### config.mk
export PLATFORM = ihp-sg13g2
export DESIGN_NAME = term_writer
export DESIGN_NICKNAME = d
export VERILOG_FILES = /design/src/rtl/term_writer.sv
export SDC_FILE = /design/constraint.sdc
export NUM_CORES = 1
export LEC_CHECK = 0
export ABC_AREA = 1
export ABC_CLOCK_PERIOD_IN_PS = 2830
export BUFFER_PORTS_ARGS = -buffer_cell sg13g2_buf_2
export CAP_MARGIN = 40
export CORE_MARGIN = 35
export CORE_UTILIZATION = 45
export CTS_CLUSTER_SIZE = 6
export DETAILED_ROUTE_END_ITERATION = 12
export PLACE_DENSITY_LB_ADDON = 0.1
export SLEW_MARGIN = 20
export SYNTH_ARGS = -nofsm -noshare
export SYNTH_HDL_FRONTEND = slang
export SYNTH_SLANG_ARGS = --single-unit
export TNS_END_PERCENT = 100
### constraint.sdc
create_clock -name clock -period 2.83 [get_ports clock]
set_input_delay 0.1415 -clock clock [delete_from_list [all_inputs] [get_ports clock]]
set_output_delay 0.1415 -clock clock [all_outputs]
set_load 0.01 [all_outputs]
### src/rtl/term_writer.sv
// term_writer: character-stream front end for a ROWS x COLS character plane.
// Accepts one character per IDLE cycle and turns it into registered write
// pulses on the plane port while tracking a text cursor.
//
// Ports
//   clock, reset                  rising-edge clock, synchronous active-high reset
//   in_data, in_valid, in_ready   character input handshake (in_ready = IDLE)
//   plane_data/row/col/we         registered plane write port
//   plane_push_up                 scroll request, only together with plane_we
//   cursor_row, cursor_col        current cursor position
//   busy                          high whenever not IDLE
//
// Build option
//   TERM_BACKSPACE_EN  defined: 0x08 moves the cursor back and blanks that cell.
//                      undefined: 0x08 is accepted and dropped.
module term_writer #(
  parameter int         ROWS  = 15,
  parameter int         COLS  = 40,
  parameter logic [7:0] BLANK = 8'd0
) (
  input  logic       clock,
  input  logic       reset,
  input  logic [7:0] in_data,
  input  logic       in_valid,
  output logic       in_ready,
  output logic [7:0] plane_data,
  output logic [3:0] plane_row,
  output logic [5:0] plane_col,
  output logic       plane_we,
  output logic       plane_push_up,
  output logic [3:0] cursor_row,
  output logic [5:0] cursor_col,
  output logic       busy
);

  localparam logic [3:0] LAST_ROW = 4'(ROWS - 1);
  localparam logic [5:0] LAST_COL = 6'(COLS - 1);
  localparam logic [7:0] CHAR_NL  = 8'h0A;
  localparam logic [7:0] CHAR_BS  = 8'h08;
  localparam logic [7:0] CHAR_FF  = 8'h0C;

  typedef enum logic [1:0] {IDLE, WRITE, SCROLL, CLEAR} state_t;

  state_t     state_q, state_d;
  logic [3:0] cur_row_q, cur_row_d;
  logic [5:0] cur_col_q, cur_col_d;
  // Set for printable writes; cleared for the backspace blanking write,
  // which must leave the cursor where it is.
  logic       adv_q, adv_d;
  logic       pl_we_q, pl_we_d;
  logic       pl_push_q, pl_push_d;
  logic [7:0] pl_data_q, pl_data_d;
  logic [3:0] pl_row_q, pl_row_d;
  logic [5:0] pl_col_q, pl_col_d;

  always_ff @(posedge clock) begin
    if (reset) begin
      state_q   <= IDLE;
      cur_row_q <= '0;
      cur_col_q <= '0;
      adv_q     <= 1'b0;
      pl_we_q   <= 1'b0;
      pl_push_q <= 1'b0;
      pl_data_q <= BLANK;
      pl_row_q  <= '0;
      pl_col_q  <= '0;
    end else begin
      state_q   <= state_d;
      cur_row_q <= cur_row_d;
      cur_col_q <= cur_col_d;
      adv_q     <= adv_d;
      pl_we_q   <= pl_we_d;
      pl_push_q <= pl_push_d;
      pl_data_q <= pl_data_d;
      pl_row_q  <= pl_row_d;
      pl_col_q  <= pl_col_d;
    end
  end

  // Plane outputs are computed one cycle ahead so they appear registered
  // during the state that owns them.
  always_comb begin
    state_d   = state_q;
    cur_row_d = cur_row_q;
    cur_col_d = cur_col_q;
    adv_d     = adv_q;
    pl_we_d   = 1'b0;
    pl_push_d = 1'b0;
    pl_data_d = pl_data_q;
    pl_row_d  = pl_row_q;
    pl_col_d  = pl_col_q;

    case (state_q)
      IDLE: begin
        if (in_valid) begin
          case (in_data)
            CHAR_NL: begin
              cur_col_d = '0;
              if (cur_row_q < LAST_ROW) begin
                cur_row_d = cur_row_q + 4'd1;
              end else begin
                state_d   = SCROLL;
                pl_we_d   = 1'b1;
                pl_push_d = 1'b1;
                pl_data_d = BLANK;
                pl_row_d  = LAST_ROW;
                pl_col_d  = '0;
              end
            end
            CHAR_BS: begin
`ifdef TERM_BACKSPACE_EN
              if (cur_col_q != '0) begin
                cur_col_d = cur_col_q - 6'd1;
                state_d   = WRITE;
                adv_d     = 1'b0;
                pl_we_d   = 1'b1;
                pl_data_d = BLANK;
                pl_row_d  = cur_row_q;
                pl_col_d  = cur_col_q - 6'd1;
              end else if (cur_row_q != '0) begin
                cur_row_d = cur_row_q - 4'd1;
                cur_col_d = LAST_COL;
                state_d   = WRITE;
                adv_d     = 1'b0;
                pl_we_d   = 1'b1;
                pl_data_d = BLANK;
                pl_row_d  = cur_row_q - 4'd1;
                pl_col_d  = LAST_COL;
              end
`else
              state_d = IDLE;
`endif
            end
            CHAR_FF: begin
              state_d   = CLEAR;
              cur_row_d = '0;
              cur_col_d = '0;
              pl_we_d   = 1'b1;
              pl_data_d = BLANK;
              pl_row_d  = '0;
              pl_col_d  = '0;
            end
            default: begin
              state_d   = WRITE;
              adv_d     = 1'b1;
              pl_we_d   = 1'b1;
              pl_data_d = in_data;
              pl_row_d  = cur_row_q;
              pl_col_d  = cur_col_q;
            end
          endcase
        end
      end
      WRITE: begin
        state_d = IDLE;
        if (adv_q) begin
          if (cur_col_q < LAST_COL) begin
            cur_col_d = cur_col_q + 6'd1;
          end else begin
            cur_col_d = '0;
            if (cur_row_q < LAST_ROW) begin
              cur_row_d = cur_row_q + 4'd1;
            end else begin
              state_d   = SCROLL;
              pl_we_d   = 1'b1;
              pl_push_d = 1'b1;
              pl_data_d = BLANK;
              pl_row_d  = LAST_ROW;
              pl_col_d  = '0;
            end
          end
        end
      end
      SCROLL: begin
        state_d = IDLE;
      end
      CLEAR: begin
        // The plane address itself is the sweep counter.
        if (pl_row_q == LAST_ROW && pl_col_q == LAST_COL) begin
          state_d = IDLE;
        end else begin
          pl_we_d   = 1'b1;
          pl_data_d = BLANK;
          if (pl_col_q == LAST_COL) begin
            pl_col_d = '0;
            pl_row_d = pl_row_q + 4'd1;
          end else begin
            pl_col_d = pl_col_q + 6'd1;
          end
        end
      end
      default: state_d = IDLE;
    endcase
  end

  assign in_ready      = (state_q == IDLE);
  assign busy          = (state_q != IDLE);
  assign plane_we      = pl_we_q;
  assign plane_push_up = pl_push_q;
  assign plane_data    = pl_data_q;
  assign plane_row     = pl_row_q;
  assign plane_col     = pl_col_q;
  assign cursor_row    = cur_row_q;
  assign cursor_col    = cur_col_q;

endmodule

Word level (Yosys, flattened, before mapping) --
Cells that the tools add are included.
Storage, ports and cells: output and inout port bits 32, input port bits 11, bits in registers 33, word-level logic and storage cells 99
Operators by class: equality and inequality tests 18, order comparisons 2, bitwise operators 1, multiplexer cells 52, reductions and logical operators 13, add/sub/neg operators 4
Operator list (number):
- $mux 6 | 10
- $pmux 8 s3 | 2
- $mux 4 | 10
- $mux 8 | 5
- $pmux 6 s3 | 2
- $eq 8x4->1 const B | 3
- $pmux 4 s3 | 2
- $ne 2x2->1 const B | 8
- $pmux 4 s2 | 2
- $add 6x1->6 const B | 2
- $mux 2 | 6
- $pmux 6 s2 | 1
- $add 4x1->4 const B | 2
- $pmux 2 s4 | 1
- $mux 1 | 7
- $reduce_and 7->1 | 1
- $eq 6x6->1 const B | 1
- $lt 6x6->1 const B | 1
- $pmux 2 s3 | 1
- $reduce_and 3->1 | 2
- $reduce_and 6->1 | 1
- $reduce_and 5->1 | 1
- $eq 2x2->1 const B | 2
- $eq 4x4->1 const B | 1
- other kinds (14) | 16

Longest topological paths before layout --
Gate-level depths: netlist of the first run.
depth after elaboration 5, mapped depth 12, gate-level depth less buffers 12

Worst setup path before layout of the first run --
No wires, ideal clock.
path kind register to register, start point register cur_col_q[1] (netlist: cursor_col[1]), end point register pl_col_q[4] (netlist: plane_col[4]), data arrival time 1.063 ns, path slack 1.641 ns, path buffers 1, cell stages (with the launch flop) 10, path through dfrbpq_1 > nand3_1 > nand3_1 > nand2_1 > nand2_1 > nand2_1 > nor2_2 > buf_2 > nand2b_1 > a21oi_1
Between the ends: word-level cells in the longest chain between the ends 3
Ends and longest elaborated chain:
- start: declaration | RTL line 46 | logic [5:0] cur_col_q, cur_col_d;
- start signal: assignment | RTL line 70 | cur_col_q <= cur_col_d;
- $lt 6x6->1 | RTL line 157 | if (cur_col_q < LAST_COL) begin
- $ne 2x2->1 (no source line)
- $reduce_and 6->1 (no source line)
- end signal: assignment | RTL line 76 | pl_col_q <= pl_col_d;
- end: declaration | RTL line 54 | logic [5:0] pl_col_q, pl_col_d;
Every way passes these cells. A chain may end at the register's enable or synchronous reset.

Final worst setup path of the first run --
start point register state_q[0], end point register pl_row_q[1] (netlist: plane_row[1])
Between the ends: word-level cells in the longest chain between the ends 3, elaborated cells between the ends (all ways) 12, classes of those cells 8 x eq/ne; 1 x mux; 3 x reduce/logical
Ends and longest elaborated chain:
- start: declaration | RTL line 44 | state_t state_q, state_d;
- start signal: assignment | RTL line 68 | state_q <= state_d;
- $eq 2x2->1, or another cell as far along | RTL line 93 | case (state_q)
- $ne 2x2->1 (no source line) / $reduce_bool 3->1 (equally long branches)
- $reduce_and 7->1 (no source line)
- end signal: assignment | RTL line 75 | pl_row_q <= pl_row_d;
- end: declaration | RTL line 53 | logic [3:0] pl_row_q, pl_row_d;
Several ways; a longest one is shown, not always the timed one.

==> results of run 1 <==
==> power groups by stage <==
stage	clock [mW]	sequential, mW	combinational, mW
after floorplan	0	0.670	0.0560
after global placement	0	0.669	0.0950
after detailed placement	0	0.669	0.0958
after CTS	0.246	0.662	0.0964
after global routing	0.266	0.663	0.108
final	0.240	0.662	0.0949
==> stage by stage <==
step / hold WS (ps) / utilization, % / instance area (sq um) / total power, mW / std cells
after detailed placement: 297 / 55.4 / 4420 / 0.765 / 374
after global routing: 104 / 57.5 / 4590 / 1.04 / 390
after global placement: 289 / 55.4 / 4420 / 0.764 / 374
after floorplan: 256 / - / 4020 / 0.727 / 329
after CTS: 115 / 57.5 / 4590 / 1.00 / 390
final: 120 / 57.5 / 4590 / 0.997 / 390
==> metal layers <==
| layer | routed length, um | vias to the layer above | GRT usage, % |
|---|---|---|---|
| Metal2 | 4420 | 953 | 10.9 |
| Metal3 | 3710 | 38 | 7.04 |
| Metal5 | 0 | - | 0 |
| Metal4 | 199 | 0 | 0 |
| Metal1 | - | 1139 | - |
==> registers in the layout (all words and copies together) (netlist names) <==
name	count
adv_q	1
cursor_col	6
cursor_row	4
plane_col	6
plane_data	8
plane_push_up	1
plane_row	4
plane_we	1
state_q	2
==> cell families (layout without fill, tap and decap cells) <==
logic type / Yosys count / in the layout
simple gates: 149 / 149
compound gates: 64 / 64
buf+inv: 48 / 109
flops: 33 / 33
xor+xnor: 2 / 2
other cells: 1 / 33
==> critical path: stages, from the launching register on <==
cell and delay, ps:
dfrbpq_1 220, inv_1 150, nor2_1 150, nand2_1 60, o21ai_1 60, nor2_1 70
nand2_1 80, nor2_2 130, buf_1 190, nand2_2 110, inv_1 90, nand2_1 70
a21oi_1 70
==> worst min-delay path by stage <==
stage / to / depth (start not counted) / slack, ps / from
floorplan: plane_data[2] / 2 / 260 / in_data[2]
global placement: plane_data[3] / 2 / 290 / plane_data[3]
detailed placement: plane_data[2] / 2 / 300 / plane_data[2]
CTS: plane_data[3] / 3 / 110 / in_data[3]
global route: plane_data[3] / 3 / 100 / in_data[3]
finish: plane_data[3] / 3 / 120 / in_data[3]
==> final cells by class <==
class,instances,area [sq um]
multi-input cells,215,1880
repair buffers,52,454
flip-flops and latches,33,1620
clock buffers,9,131
tie cells,33,240
clock inverters,7,38.1
fillers,487,3380
inverters,41,230
==> placed cells by master (no fill, tap or decap), drive strengths merged <==
cell type  Yosys  layout
nand4          6       6
dfrbpq        33      33
a22oi          6       6
xor2           1       1
nor3           7       7
nand3b         1       1
buf            7      61
a21oi         33      33
nand2b         6       6
o21ai         20      20
nand3         23      23
a21o           5       5
nand2         65      65
inv           41      48
nor2b         11      11
tiehi          1      33
nor2          30      30
xnor2          1       1
==> results.md, run 1 <==
* Synth Instances at 297
* FF-to-FF path depth at 12
* Num CTS Buffers at 9
* P_int at 0.810 mW
* Final worst setup slack at 1250 ps
* Root cell of the clock tree: buf_4
* Leakage at 224 nW
* Via density at 5.46
* Mapped Area at 3790 sq um
* Largest family of logic cells by synthesized area: simple AND/OR/NAND/NOR gates
* Power per cell area at 217 nW/um^2
* Initial DRT Pass Iterations at 4
* NetSw at 0.186 mW
* Post-synthesis xor/xnor area fraction at 0.767%
* Worst VDD drop at 0.00185 V
* Worst r2r src: state_q[0]
* Max-slew violations at 0
* R2R Path End: plane_row[1]
* Post-synth top area cell: dfrbpq_1
* H-Tree Depth at 3
* Tap Count at 0
* CTS Hold Bufs at 0
* Period utilisation layout at 55.9%
* First-pass GRT wire length at 13.1 mm
* Switching Fraction at 18.7%
* Count leader, synth: nand2_1
* Port Buffer Count at 42
* DRT antenna net count at 0
* Post-synth top cells: 61 x nand2_1, 37 x inv_1, 33 x a21oi_1, 33 x dfrbpq_1, 26 x nor2_1
* Simple-gate share of the synthesized area at 32.7%
* Area growth from synthesis to layout at 21.1%
* Crit path from: state_q[0]
* Clock transition at the registers of the reported paths at 40 ps
* Sequential Power Share at 66.4%
* CTS max path bufs at 2
* Clock power share at 24.1%
* Yosys top cell area share at 42.7%
* Max FO, Critical Path at 8
* Final hold viol count at 0
* Worst Tran Pin Value at 285 ps
* Outcome: completed
* Sequential area share after synthesis at 42.7%
* Crit path DAT at 1680 ps
* Main flop type after synthesis: dfrbpq_1
* Synth warn at 1
* I/O pins at 43
* Minimum clock period at 1580 ps
* WS Path Type: reg2reg
* Iter 0 DRT Violations at 123
* Post-route DRC at 0
* CTS-repair resized insts at 0
* Final WL at 8.33 mm
* Number of global-route vias before repair at 2,126
* Gpl congestion at 0.486
* Share of post-route cells with drive strength above 1 at 16.9%
* Distinct cells, synth at 25
* Vias at 2,130
* Highest clock rate at 632 MHz
* Setup violations, final at 0
* RSZ-0062 raised after global routing: false
* Max-fanout violation count at 0
* CTS tree: done
* Complex-gate fraction of the synthesized area at 16.1%
* Avg Cell Area, Syn at 12.7 sq um
* Core box area at 7970 sq um
* Clock tree sinks at 33
* Setup TNS at 0 ps
* Crit. End Element: flip-flop
* Starting Density at 47.5%
* CP endpoint: plane_row[1]
* Die width at 162 um
* Flops & latches, synth at 33
* Total setup buffers inserted after CTS at 0
* Worst Clk Skew at 3.31 ps
* Initial antenna violation count at 0
* Hold/Removal Path Class: in2reg
* Setup Slack @ Placement at 1280 ps
* Max-Cap Viols at 0
* Post-DP HPWL at 6.90 mm
* Worst relative slew slack at 88.6%
* WL/cell at 21.4 um
* GRT Util Overall at 4.40%
* Combinational Power Share at 9.5%
* Number of inserted diodes at 0
* Remaining Overflow, GRT at 0
* Post-synthesis mux area share at 0%
* R2R Setup Slk at 1250 ps
* Overall die area at 26,200 sq um
* Synth top area cells: dfrbpq_1 43%, nand2_1 12%, a21oi_1 7.9%
* Placement Rows at 23
* CP Launch Type: flip-flop
* Largest net degree at the start of global routing at 9
* Worst EP required at 2920 ps
* Nets at 396
* Die Height at 162 um
* Clock network latency to the later pin of the worst-skew pair at 220 ps
Note: power is estimated with default switching activity, not from simulation.
==> inputs of run 2 (changes only) <==
Settings changed: ABC_CLOCK_PERIOD_IN_PS 2830 to 1600.
Clock period 2.83 ns to 1.6 ns, I/O delays scaled along.
==> results.md, run 2 (synthesized netlist as in run 1, its figures left out) <==
* Share of post-route cells with drive strength above 1 at 17.0%
* Worst EP required at 1690 ps
* Hold path depth at 2
* Via density at 5.41
* Die width at 162 um
* Crit-path max cell delay at 210 ps
* Initial antenna violation count at 0
* Worst relative slew slack at 89.3%
* Worst r2r src: state_q[0]
* Commonest non-fill, non-tap cell in the layout: nand2_1
* Period utilisation layout at 90.5%
* Core box area at 7970 sq um
* CP dominant cell by count: nand2_1
* Area growth from synthesis to layout at 21.8%
* Max-fanout violation count at 0
* Fin area at 4610 sq um
* GRT Util Overall at 4.36%
* I/O pins at 43
* Initial DRT Pass Iterations at 4
* Crit path DAT at 1540 ps
* Setup TNS at 0 ps
* RSZ-0062 raised after global routing: false
* WL/cell at 21.4 um
* Switching Fraction at 19.3%
* NetSw at 0.342 mW
* R2R Path End: plane_row[0]
* Gpl congestion at 0.490
* Root cell of the clock tree: buf_4
* Hold path start: reset
* Post-route DRC at 0
* Die Height at 162 um
* DRT antenna net count at 0
* Largest net degree at the start of global routing at 9
* Vias at 2,125
* Remaining Overflow, GRT at 0
* Max-slew violations at 0
* Max reg flops at 8
* WS Path Type: reg2reg
* Max-Cap Viols at 0
* Iter 0 DRT Violations at 108
* DP Area at 4440 sq um
* Overall die area at 26,200 sq um
* Clock power share at 24.5%
* Total setup buffers inserted after CTS at 0
* R2R Setup Slk at 150 ps
* Most frequent cells in the layout: 61 x nand2_1, 44 x inv_1, 43 x buf_2
* Worst Hold End: cursor_col[2]
* Max FO, Critical Path at 8
* CP Launch Type: flip-flop
* Minimum clock period at 1450 ps
* CTS tree: done
* CTS-repair resized insts at 0
* Clock tree sinks at 33
* CTS Hold Bufs at 0
* Worst Tran Pin Value at 268 ps
* Num CTS Buffers at 9
* Slowest stage cell, crit path: dfrbpq_1
* Outcome: completed
* Largest delay contributor family on the critical path: simple AND/OR/NAND/NOR gates
* Final hold viol count at 0
* First-pass GRT wire length at 12.9 mm
* CTS max path bufs at 2
* Number of global-route vias before repair at 2,155
* Placement Rows at 23
* Crit. End Element: flip-flop
* Nets at 399
* Tap Count at 0
* Final WL at 8.42 mm
* FF-to-FF path depth at 12
* Worst VDD drop at 0.00421 V
* Sequential Power Share at 65.9%
* Number of inserted diodes at 0
* Port Buffer Count at 42
* Final Util at 57.8%
* Leakage at 222 nW
* Post-DP HPWL at 6.95 mm
* Setup violations, final at 0
* Power per cell area at 385 nW/um^2
* Highest clock rate at 690 MHz
* Worst path cell trace: inv_1 -> nor2_1 -> nand2_1 -> o21ai_1 -> nor2_1 -> nand2_1 -> nor2_2 -> buf_2 -> nand2_2 -> inv_1 -> nand2_1 -> a21oi_1
* P_int at 1.43 mW
* H-Tree Depth at 3
* Starting Density at 47.5%
* Hold/Removal Path Class: in2reg
* Clock transition at the registers of the reported paths at 40 ps
* Worst Clk Skew at 7.01 ps
* Clock network latency to the later pin of the worst-skew pair at 230 ps
* Combinational Power Share at 9.6%
* Buffers and inverters on the worst path at 3
==> run 2: power by group through the flow <==
stage / Combinational [mW] / Clock (mW) / Sequential, mW
final: 0.171 / 0.435 / 1.17
after CTS: 0.172 / 0.447 / 1.17
after floorplan: 0.0991 / 0 / 1.19
after global placement: 0.170 / 0 / 1.18
after global routing: 0.194 / 0.480 / 1.17
after detailed placement: 0.172 / 0 / 1.18
==> run 2: layer usage <==
| layer | share of wire [%] | up-vias | wire [um] | GRT usage (%) |
|---|---|---|---|---|
| Metal5 | 0 | - | 0 | 0 |
| Metal4 | 2.5 | 0 | 213 | 0 |
| Metal3 | 46 | 40 | 3870 | 7.48 |
| Metal2 | 51 | 937 | 4330 | 10.2 |
| Metal1 | - | 1148 | - | - |
==> run 2: how the worst max path moves through the flow <==
stage,start,to,slack [ps],cells past startpoint
final,state_q[0],plane_row[0],150,12
after global routing,state_q[0],plane_row[3],20,12
after CTS,state_q[0],plane_row[0],180,12
after detailed placement,in_data[4],cursor_row[1],210,12
after global placement,in_data[4],cursor_row[1],210,12
after floorplan,cursor_col[1],plane_col[4],410,9
==> run 2: area by class of cell <==
type / count / area [sq um]
multi-input combinational: 215 / 1880
clock inverter: 7 / 38.1
sequential: 33 / 1620
clock buffer: 9 / 131
timing repair buffer: 55 / 477
inverter: 41 / 230
tie: 33 / 240
fill: 485 / 3360
==> run 2: metrics by stage <==
step	setup WS (ps)	cells	hold WS [ps]	power [mW]
after global routing	18.6	393	7.47	1.85
after floorplan	411	329	194	1.28
after CTS	184	393	14.3	1.79
after detailed placement	208	377	249	1.36
final	151	393	21.3	1.78
after global placement	214	377	257	1.35
==> run 2: worst register-to-register path, delay by kind of cell, from the launching register on <==
kind	cells	stage delay, ps
simple gates	7	590
flops	1	210
compound gates	2	150
buf+inv	3	380
==> inputs of run 3 (changes only) <==
Settings changed: PLACE_DENSITY set to 0.67, PLACE_DENSITY_LB_ADDON 0.1 to not set.
==> results.md, run 3 (synthesized netlist as in run 1, its figures left out) <==
* Outcome: completed
* Final hold viol count at 0
* Power per cell area at 382 nW/um^2
* Placement Rows at 23
* Fin cells at 395
* Combinational Power Share at 9.6%
* Worst relative slew slack at 90.6%
* Final Util at 58.0%
* Clock tree sinks at 33
* Placed cells at 378
* Commonest non-fill, non-tap cell in the layout: nand2_1
* Remaining Overflow, GRT at 0
* Nets at 401
* CP Launch Type: flip-flop
* Crit-path max cell delay at 210 ps
* Switching Fraction at 18.9%
* Clock power share at 24.1%
* WL/cell at 21.6 um
* CTS-repair resized insts at 0
* I/O pins at 43
* Area growth from synthesis to layout at 22.1%
* Period utilisation layout at 91.5%
* Hold/Removal Path Class: in2reg
* Crit. End Element: flip-flop
* Worst Hold End: state_q[1]
* WS Path Type: reg2reg
* Clock transition at the registers of the reported paths at 40 ps
* Worst r2r src: state_q[0]
* CP dominant cell by count: nand2_1
* Max-fanout violation count at 0
* Metal4 WL at 167 um
* CTS Hold Bufs at 0
* Tap Count at 0
* Slowest stage cell, crit path: dfrbpq_1
* Worst EP required at 1690 ps
* Metal2 WL at 4.64 mm
* Initial DRT Pass Iterations at 4
* Overall die area at 26,200 sq um
* Num CTS Buffers at 9
* H-Tree Depth at 3
* Highest clock rate at 683 MHz
* Worst VDD drop at 0.00389 V
* Crit path DAT at 1560 ps
* Largest net degree at the start of global routing at 9
* R2R Setup Slk at 140 ps
* Min Hold Slack at 49.1 ps
* Clock network latency to the later pin of the worst-skew pair at 220 ps
* Number of inserted diodes at 0
* Total setup buffers inserted after CTS at 0
* Worst Tran Pin Value at 236 ps
* Port Buffer Count at 42
* Setup violations, final at 0
* Number of global-route vias before repair at 2,188
* P_int at 1.43 mW
* First-pass GRT wire length at 13.2 mm
* Gpl congestion at 0.488
* CTS tree: done
* Setup TNS at 0 ps
* Max-slew violations at 0
* CTS max path bufs at 2
* Max-Cap Viols at 0
* Starting Density at 47.5%
* Hold path depth at 2
* Worst Clk Skew at 4.70 ps
* Post-DP HPWL at 6.98 mm
* Minimum clock period at 1460 ps
* Post-route DRC at 0
* Leakage at 220 nW
* Final WL at 8.52 mm
* Die Height at 162 um
* Metal3 WL post-DR at 3.72 mm
* GRT Util Overall at 4.48%
* Worst path cell trace: inv_1 -> nor2_1 -> nand2_1 -> o21ai_1 -> nor2_1 -> nand2_1 -> nor2_2 -> buf_1 -> nand2_2 -> inv_1 -> nand2_1 -> a21oi_1
* RSZ-0062 raised after global routing: false
* Most frequent cells in the layout: 61 x nand2_1, 44 x inv_1, 42 x buf_2
* NetSw at 0.334 mW
* Max FO, Critical Path at 7
* # fillers at 488
* Root cell of the clock tree: buf_4
* Crit path from: state_q[0]
* Core box area at 7970 sq um
* R2R Path End: plane_row[1]
* Share of post-route cells with drive strength above 1 at 16.7%
* Initial antenna violation count at 0
* DRT antenna net count at 0
* Sequential Power Share at 66.3%
* FF-to-FF path depth at 12
* Vias at 2,108
* Die width at 162 um
* Via density at 5.34
* Iter 0 DRT Violations at 80
* Hold path start: reset
* Max reg flops at 8
-- run 3: worst max-delay path by stage --
stage                          endpoint  slack (ps)  depth (start not counted)
final                      plane_row[1]         140                         12
after global placement    cursor_row[0]         190                         13
after global routing       plane_row[2]          20                         11
after floorplan            plane_col[4]         410                          9
after detailed placement   plane_row[2]         160                         11
after CTS                  plane_row[2]         140                         11
-- run 3: cell type report --
| class | instances | area [sq um] | area share, % |
|---|---|---|---|
| inverter | 41 | 230 | 4.98 |
| clock inverter | 7 | 38.1 | 0.824 |
| multi-input combinational | 215 | 1880 | 40.6 |
| sequential | 33 | 1620 | 35.0 |
| timing repair buffer | 57 | 490 | 10.6 |
| clock buffer | 9 | 131 | 2.83 |
| tie | 33 | 240 | 5.18 |
-- run 3: metal layers --
layer   part of all wire, %  up-vias  GRT usage [%]
Metal1                    -     1148              -
Metal2                   54      934           11.1
Metal3                   44       26           7.19
Metal4                  2.0        0              0
Metal5                    0        -              0
-- run 3: power groups by stage --
stage                     clock (mW)  sequential [mW]  combinational (mW)
after floorplan                    0             1.19              0.0991
after global placement             0             1.18               0.169
after detailed placement           0             1.18               0.170
after CTS                      0.445             1.17               0.171
after global routing           0.476             1.17               0.193
final                          0.427             1.17               0.169
-- run 3: worst max-delay path: cells and delay by family (launching register included) --
kind | cells | cell delay (ps)
flops | 1 | 210
compound gates | 2 | 140
buf+inv | 3 | 410
simple gates | 7 | 570
-- run 3: stage by stage --
step                      setup slack, ps  total power, mW  cell area (sq um)
final                                 136             1.77               4620
after global routing                 20.2             1.84               4620
after CTS                             143             1.79               4620
after detailed placement              160             1.36               4450
after global placement                186             1.35               4450
after floorplan                       411             1.28               4020
